==> src/rtl/i2c_sequencer.sv <==
// i2c_sequencer: runs a list of transactions on a downstream transmitter.
// Each transaction is launched with start_trans, confirmed by the transmitter
// leaving idle, and finished when it returns to idle. Between transactions the
// sequencer waits a programmable number of bus clock-high ticks. The sequence
// either stops after num_trans transactions or, in loop mode, repeats forever.
// It can be cut short by abort at any point.
//
// Handshake with the transmitter: start_trans is a one-cycle request. The request
// counts as accepted only once idle is seen low. The transaction counts as
// finished once idle is seen high again.
module i2c_sequencer #(
    parameter int IDX_W = 6,
    parameter int GAP_W = 6
) (
    input  logic             clock,
    input  logic             reset,
    input  logic             start,
    input  logic             abort,
    input  logic             idle,
    input  logic             cl_high,
    input  logic [IDX_W-1:0] num_trans,
    input  logic [GAP_W-1:0] gap_highs,
    input  logic             loop_mode,
    output logic             start_trans,
    output logic             inc_trans,
    output logic [IDX_W-1:0] trans_index,
    output logic             busy,
    output logic             done,
    output logic             aborted
);

    typedef enum logic [6:0] {
        S_IDLE   = 7'b0000001,
        S_START  = 7'b0000010,
        S_ACK    = 7'b0000100,
        S_TRANS  = 7'b0001000,
        S_UPDATE = 7'b0010000,
        S_WAIT   = 7'b0100000,
        S_DONE   = 7'b1000000
    } state_t;

    localparam logic [IDX_W-1:0] IDX_ONE = IDX_W'(1);
    localparam logic [GAP_W-1:0] GAP_ONE = GAP_W'(1);

    // state is the observable FSM state for external checkers
    state_t           state;
    state_t           state_next;

    logic [IDX_W-1:0] num_lat;
    logic [GAP_W-1:0] gap_lat;
    logic             loop_lat;
    logic [GAP_W-1:0] gap_cnt;
    logic             pend;

    // decoded control strobes from the next-state logic
    logic             accept;
    logic             load_seq;
    logic             ab_set;
    logic             pend_clr;
    logic             idx_inc;
    logic             idx_wrap;
    logic             last;

    assign last = (trans_index == (num_lat - IDX_ONE));

    // outputs are pure decodes of the current state
    assign start_trans = (state == S_START);
    assign inc_trans   = (state == S_UPDATE);
    assign done        = (state == S_DONE);
    assign busy        = (state != S_IDLE);

    // state register
    always_ff @(posedge clock or negedge reset) begin
        if (!reset) begin
            state <= S_IDLE;
        end else begin
            state <= state_next;
        end
    end

    // next-state and control strobes; abort beats the gap match in WAIT
    always_comb begin
        state_next = state;
        accept     = 1'b0;
        load_seq   = 1'b0;
        ab_set     = 1'b0;
        pend_clr   = 1'b0;
        idx_inc    = 1'b0;
        idx_wrap   = 1'b0;
        case (state)
            S_IDLE: begin
                if (start) begin
                    accept = 1'b1;
                    if (num_trans != '0) begin
                        load_seq   = 1'b1;
                        state_next = S_START;
                    end else begin
                        state_next = S_DONE;
                    end
                end
            end
            S_START: begin
                if (abort) begin
                    ab_set     = 1'b1;
                    state_next = S_DONE;
                end else begin
                    state_next = S_ACK;
                end
            end
            S_ACK: begin
                if (!idle) state_next = S_TRANS;
            end
            S_TRANS: begin
                if (idle) state_next = S_UPDATE;
            end
            S_UPDATE: begin
                if (pend) begin
                    ab_set     = 1'b1;
                    pend_clr   = 1'b1;
                    state_next = S_DONE;
                end else if (!last) begin
                    idx_inc    = 1'b1;
                    state_next = S_WAIT;
                end else if (loop_lat) begin
                    idx_wrap   = 1'b1;
                    state_next = S_WAIT;
                end else begin
                    state_next = S_DONE;
                end
            end
            S_WAIT: begin
                if (abort) begin
                    ab_set     = 1'b1;
                    state_next = S_DONE;
                end else if (gap_cnt == gap_lat) begin
                    state_next = S_START;
                end
            end
            S_DONE: begin
                state_next = S_IDLE;
            end
            default: begin
                state_next = S_IDLE;
            end
        endcase
    end

    // sequence parameters captured on an accepted non-empty start
    always_ff @(posedge clock or negedge reset) begin
        if (!reset) begin
            num_lat  <= '0;
            gap_lat  <= '0;
            loop_lat <= 1'b0;
        end else if (load_seq) begin
            num_lat  <= num_trans;
            gap_lat  <= gap_highs;
            loop_lat <= loop_mode;
        end
    end

    // transaction pointer, modulo 2^IDX_W
    always_ff @(posedge clock or negedge reset) begin
        if (!reset) begin
            trans_index <= '0;
        end else if (load_seq || idx_wrap) begin
            trans_index <= '0;
        end else if (idx_inc) begin
            trans_index <= trans_index + IDX_ONE;
        end
    end

    // gap counter counts clock-high ticks only while staying in WAIT
    always_ff @(posedge clock or negedge reset) begin
        if (!reset) begin
            gap_cnt <= '0;
        end else if (state == S_WAIT && state_next == S_WAIT) begin
            if (cl_high) gap_cnt <= gap_cnt + GAP_ONE;
        end else begin
            gap_cnt <= '0;
        end
    end

    // abort seen mid-transaction is deferred until the transaction finishes
    always_ff @(posedge clock or negedge reset) begin
        if (!reset) begin
            pend <= 1'b0;
        end else if (accept || pend_clr) begin
            pend <= 1'b0;
        end else if (abort && (state == S_ACK || state == S_TRANS)) begin
            pend <= 1'b1;
        end
    end

    // sticky aborted flag, cleared by the next accepted start
    always_ff @(posedge clock or negedge reset) begin
        if (!reset) begin
            aborted <= 1'b0;
        end else if (ab_set) begin
            aborted <= 1'b1;
        end else if (accept) begin
            aborted <= 1'b0;
        end
    end

endmodule

==> config.mk <==
export PLATFORM = asap7
export DESIGN_NAME = i2c_sequencer
export DESIGN_NICKNAME = d
export VERILOG_FILES = /design/src/rtl/i2c_sequencer.sv
export SDC_FILE = /design/constraint.sdc
export NUM_CORES = 1
export LEC_CHECK = 0
export BUFFER_PORTS_ARGS = -buffer_cell BUFx2_ASAP7_75t_R
export CAP_MARGIN = 20
export CORE_UTILIZATION = 55
export CORNER = BC
export CTS_CLUSTER_DIAMETER = 8
export DETAILED_ROUTE_END_ITERATION = 7
export HOLD_SLACK_MARGIN = 5.0
export PLACE_DENSITY = 0.86
export SLEW_MARGIN = 5
export SYNTH_ARGS = -nofsm -noshare
export SYNTH_HDL_FRONTEND = slang
export SYNTH_SLANG_ARGS = --single-unit
==> constraint.sdc <==
# times in ps, capacitances in fF
create_clock -name clock -period 250 [get_ports clock]
set_clock_uncertainty 10 [all_clocks]
set_input_delay 50 -clock clock [delete_from_list [all_inputs] [get_ports clock]]
set_output_delay 50 -clock clock [all_outputs]
set_load 0.5 [all_outputs]
==> results.py <==
metrics = {
    "floorplanning": {
        "io_pins": 30,
        "die_h_um": 9.152,
        "die_w_um": 9.152,
        "row_count": 26,
        "initial_core_util": 0.5666,
        "die-area_um2": 83.76,
        "core-area_um2": 49.66,
    },
    "detailed_routing": {
        "detail_route.wl_per_cell_um": 1.510,
        "vias": 1936,
        "wl_um": 468,
        "drc": 0,
        "dr.first_iter.drc_count": 60,
        "drt-pass1-iter-count": 3,
        "drtAntennaViolNets": 0,
        "viasPerCell": 6.245,
    },
    "clock_network": {
        "ctsHtreeMaxLevel": 2,
        "path_clk_slew_ps": 23,
        "cts_buffers": 5,
        "cts_tree": "done",
        "clk_latency_ps": 38,
        "clockRootBuffer": "BUFx2",
        "clock_path_buffers": 2,
        "clock_sinks": 34,
    },
    "setup_path": {
        "start_kind": "flip-flop",
        "required_ps": 190,
        "end_kind": "output port",
        "crit_type": "reg2out",
        "arrival_ps": 181,
        "path_max_fanout": 6,
    },
    "synth": {
        "synth.yosys.seq_area_share": 0.4580,
        "syn_inst": 188,
        "yosysTopAreaCell": "DFFASRHQNx1",
        "synthXorXnorAreaFrac": 0.09845,
        "synth_comb_area_leader": "simple AND/OR/NAND/NOR gates",
        "synth.area.top_cells": "DFFASRHQNx1 46%, XNOR2x2 5.7%, AND3x1 5.3%",
        "synthFlopType": "DFFASRHQNx1",
        "synth-compound-area-share": 0.1249,
        "synth_area_um2": 28.14,
        "yosys.area_share.simple": 0.2539,
        "ys_seq_elements": 34,
        "yosys_warnings": 1,
        "synth-adder-area-share": 0,
        "syn_area_per_cell_um2": 0.1497,
        "async_flop_share": 1.000,
        "synth_cell_type_count": 34,
        "synth.top_cell.area_share": 0.4580,
    },
    "placed_design": {
        "dp_hpwl_um": 365.3,
        "io_buffers": 29,
        "place_area_um2": 32.99,
        "dp_cells": 302,
        "place_congestion": 0.5711,
    },
    "power": {
        "power_switching_share": 0.3560,
        "seq_power_share": 0.378,
        "intPower_uw": 469.5,
        "leakagePower_uw": 0.01723,
        "p_comb_frac": 0.424,
        "clkPwrFrac": 0.198,
        "cellPowerDensity_nw_per_um2": 21540,
        "p_switching_uw": 259.6,
        "peakVddDrop_v": 0.005433,
    },
    "layout": {
        "drive_gt1_frac": 0.3023,
        "final_common_cell": "BUFx2",
        "diodes": 0,
        "fillers": 270,
        "postLayoutCoreUtil": 0.6817,
        "most-common-layout-cells": "35 x BUFx2, 34 x DFFASRHQNx1, 34 x TIEHIx1",
        "final_nets": 276,
        "instances_no_fill": 310,
        "syn_to_final_growth_pct": 20.31,
        "final_area_um2": 33.85,
    },
    "timing": {
        "hold_viol_final": 0,
        "finalCriticalPeriod_ps": 241.3,
        "setup_tns_ps": 0,
        "timing.fmax_mhz": 4145,
        "slew_viol_final": 0,
        "rsz0062_at_grt": "false",
        "relSlewSlack": 0.6472,
        "period_share": 0.9651,
        "worst_slew_pin_slew_ps": 112.9,
        "finalSetupViolCount": 0,
    },
    "grt": {
        "grt_pass1_vias": 1774,
        "globalRouteOverflowTotal": 0,
        "grt_max_degree": 35,
        "track_usage": 0.07257,
        "grt_pass1_wl_um": 790,
    },
    "worst_hold_path": {
        "hold_class": "in2reg",
    },
    "run_status": {
        "outcome": "complete, no violations",
    },
    "flow_run": {
        "cap_viol_max_count": 0,
    },
}
-- cells in the mapped netlist (all sizes together) (5+ instances only) --
cell and count:
AO21 16, OR3 7, XNOR2 13, INV 24, BUF 5, NAND2 8, NOR2 16, AO32 6
DFFASRHQN 34, AND3 18, OAI21 5, AND2 8
-- worst max-delay path, cell delays in order (launching register included) --
cell         delay, ps
DFFASRHQNx1         48
BUFx3               19
AND5x1              30
AND3x2              29
BUFx2               16
-- cell type report --
| class | instances | area, um2 | share of cell area |
|---|---|---|---|
| Inverter | 24 | 1.064 | 0.03144 |
| Tie cell | 34 | 1.487 | 0.04393 |
| Multi-Input combinational cell | 124 | 13.44 | 0.3971 |
| Sequential cell | 34 | 12.89 | 0.3807 |
| Tap cell | 52 | 1.516 | 0.04479 |
| Clock buffer | 8 | 0.8456 | 0.02498 |
| Timing Repair Buffer | 34 | 2.610 | 0.07709 |
-- path summary, 6_finish.rpt --
path | from | end | slack, ps | depth (start not counted)
max in group asynchronous | reset | state[0]$_DFF_PN1_ | 160 | 1
hold reg to reg | aborted$_DFFE_PN0P_ | aborted$_DFFE_PN0P_ | 42 | 2
setup / recovery | state[3]$_DFF_PN0_ | inc_trans | 9 | 4
min in group asynchronous | reset | num_lat[1]$_DFFE_PN0P_ | 18 | 1
setup reg to reg | state[6]$_DFF_PN0_ | gap_lat[1]$_DFFE_PN0P_ | 16 | 5
hold / removal | gap_highs[3] | gap_lat[3]$_DFFE_PN0P_ | 12 | 2
-- metal layers --
metal	GRT usage	wire, um
M7	0	0
M6	0	0
M5	0.02352	15
M4	0.02538	47
M3	0.1416	225
M2	0.1642	179
-- stage by stage --
step | setup slack (ps) | hold slack [ps] | power [uW]
2_1_floorplan | 35.39 | 14.21 | 555.9
3_3_place_gp | 24.06 | 41.29 | 583.2
3_5_place_dp | 21.67 | 41.54 | 588.1
4_1_cts | 5.061 | 12.15 | 729.7
5_1_grt | 4.875 | 9.574 | 752.5
6_report | 8.736 | 12.47 | 729.2
-- kinds of logic (layout without fill, tap and decap cells) --
logic type / Yosys count / after routing
simple gates: 74 / 74
flops: 34 / 34
compound gates: 33 / 33
buf+inv: 29 / 66
xor+xnor: 17 / 17
other cells: 1 / 34
-- state kept, by name, indices dropped and copies added, names as in the netlist --
name         cells
trans_index      6
gap_lat          6
loop_lat         1
aborted          1
state            7
num_lat          6
gap_cnt          6
pend             1
-- power groups by stage --
stage	clock [uW]	combinational, uW	sequential, uW
global placement	0	303	280
CTS	146	308	275
floorplan	0	280	276
global route	151	322	279
finish	145	309	275
detailed placement	0	308	281
-- repair_timing --
item | 4_1_cts | 5_1_grt
setup endpoints to repair | 0 | 1
setup buffers | 0 | 0
gates resized for setup | 0 | 1
hold buffers | 0 | 0
Power figures use the tool's default switching activity.
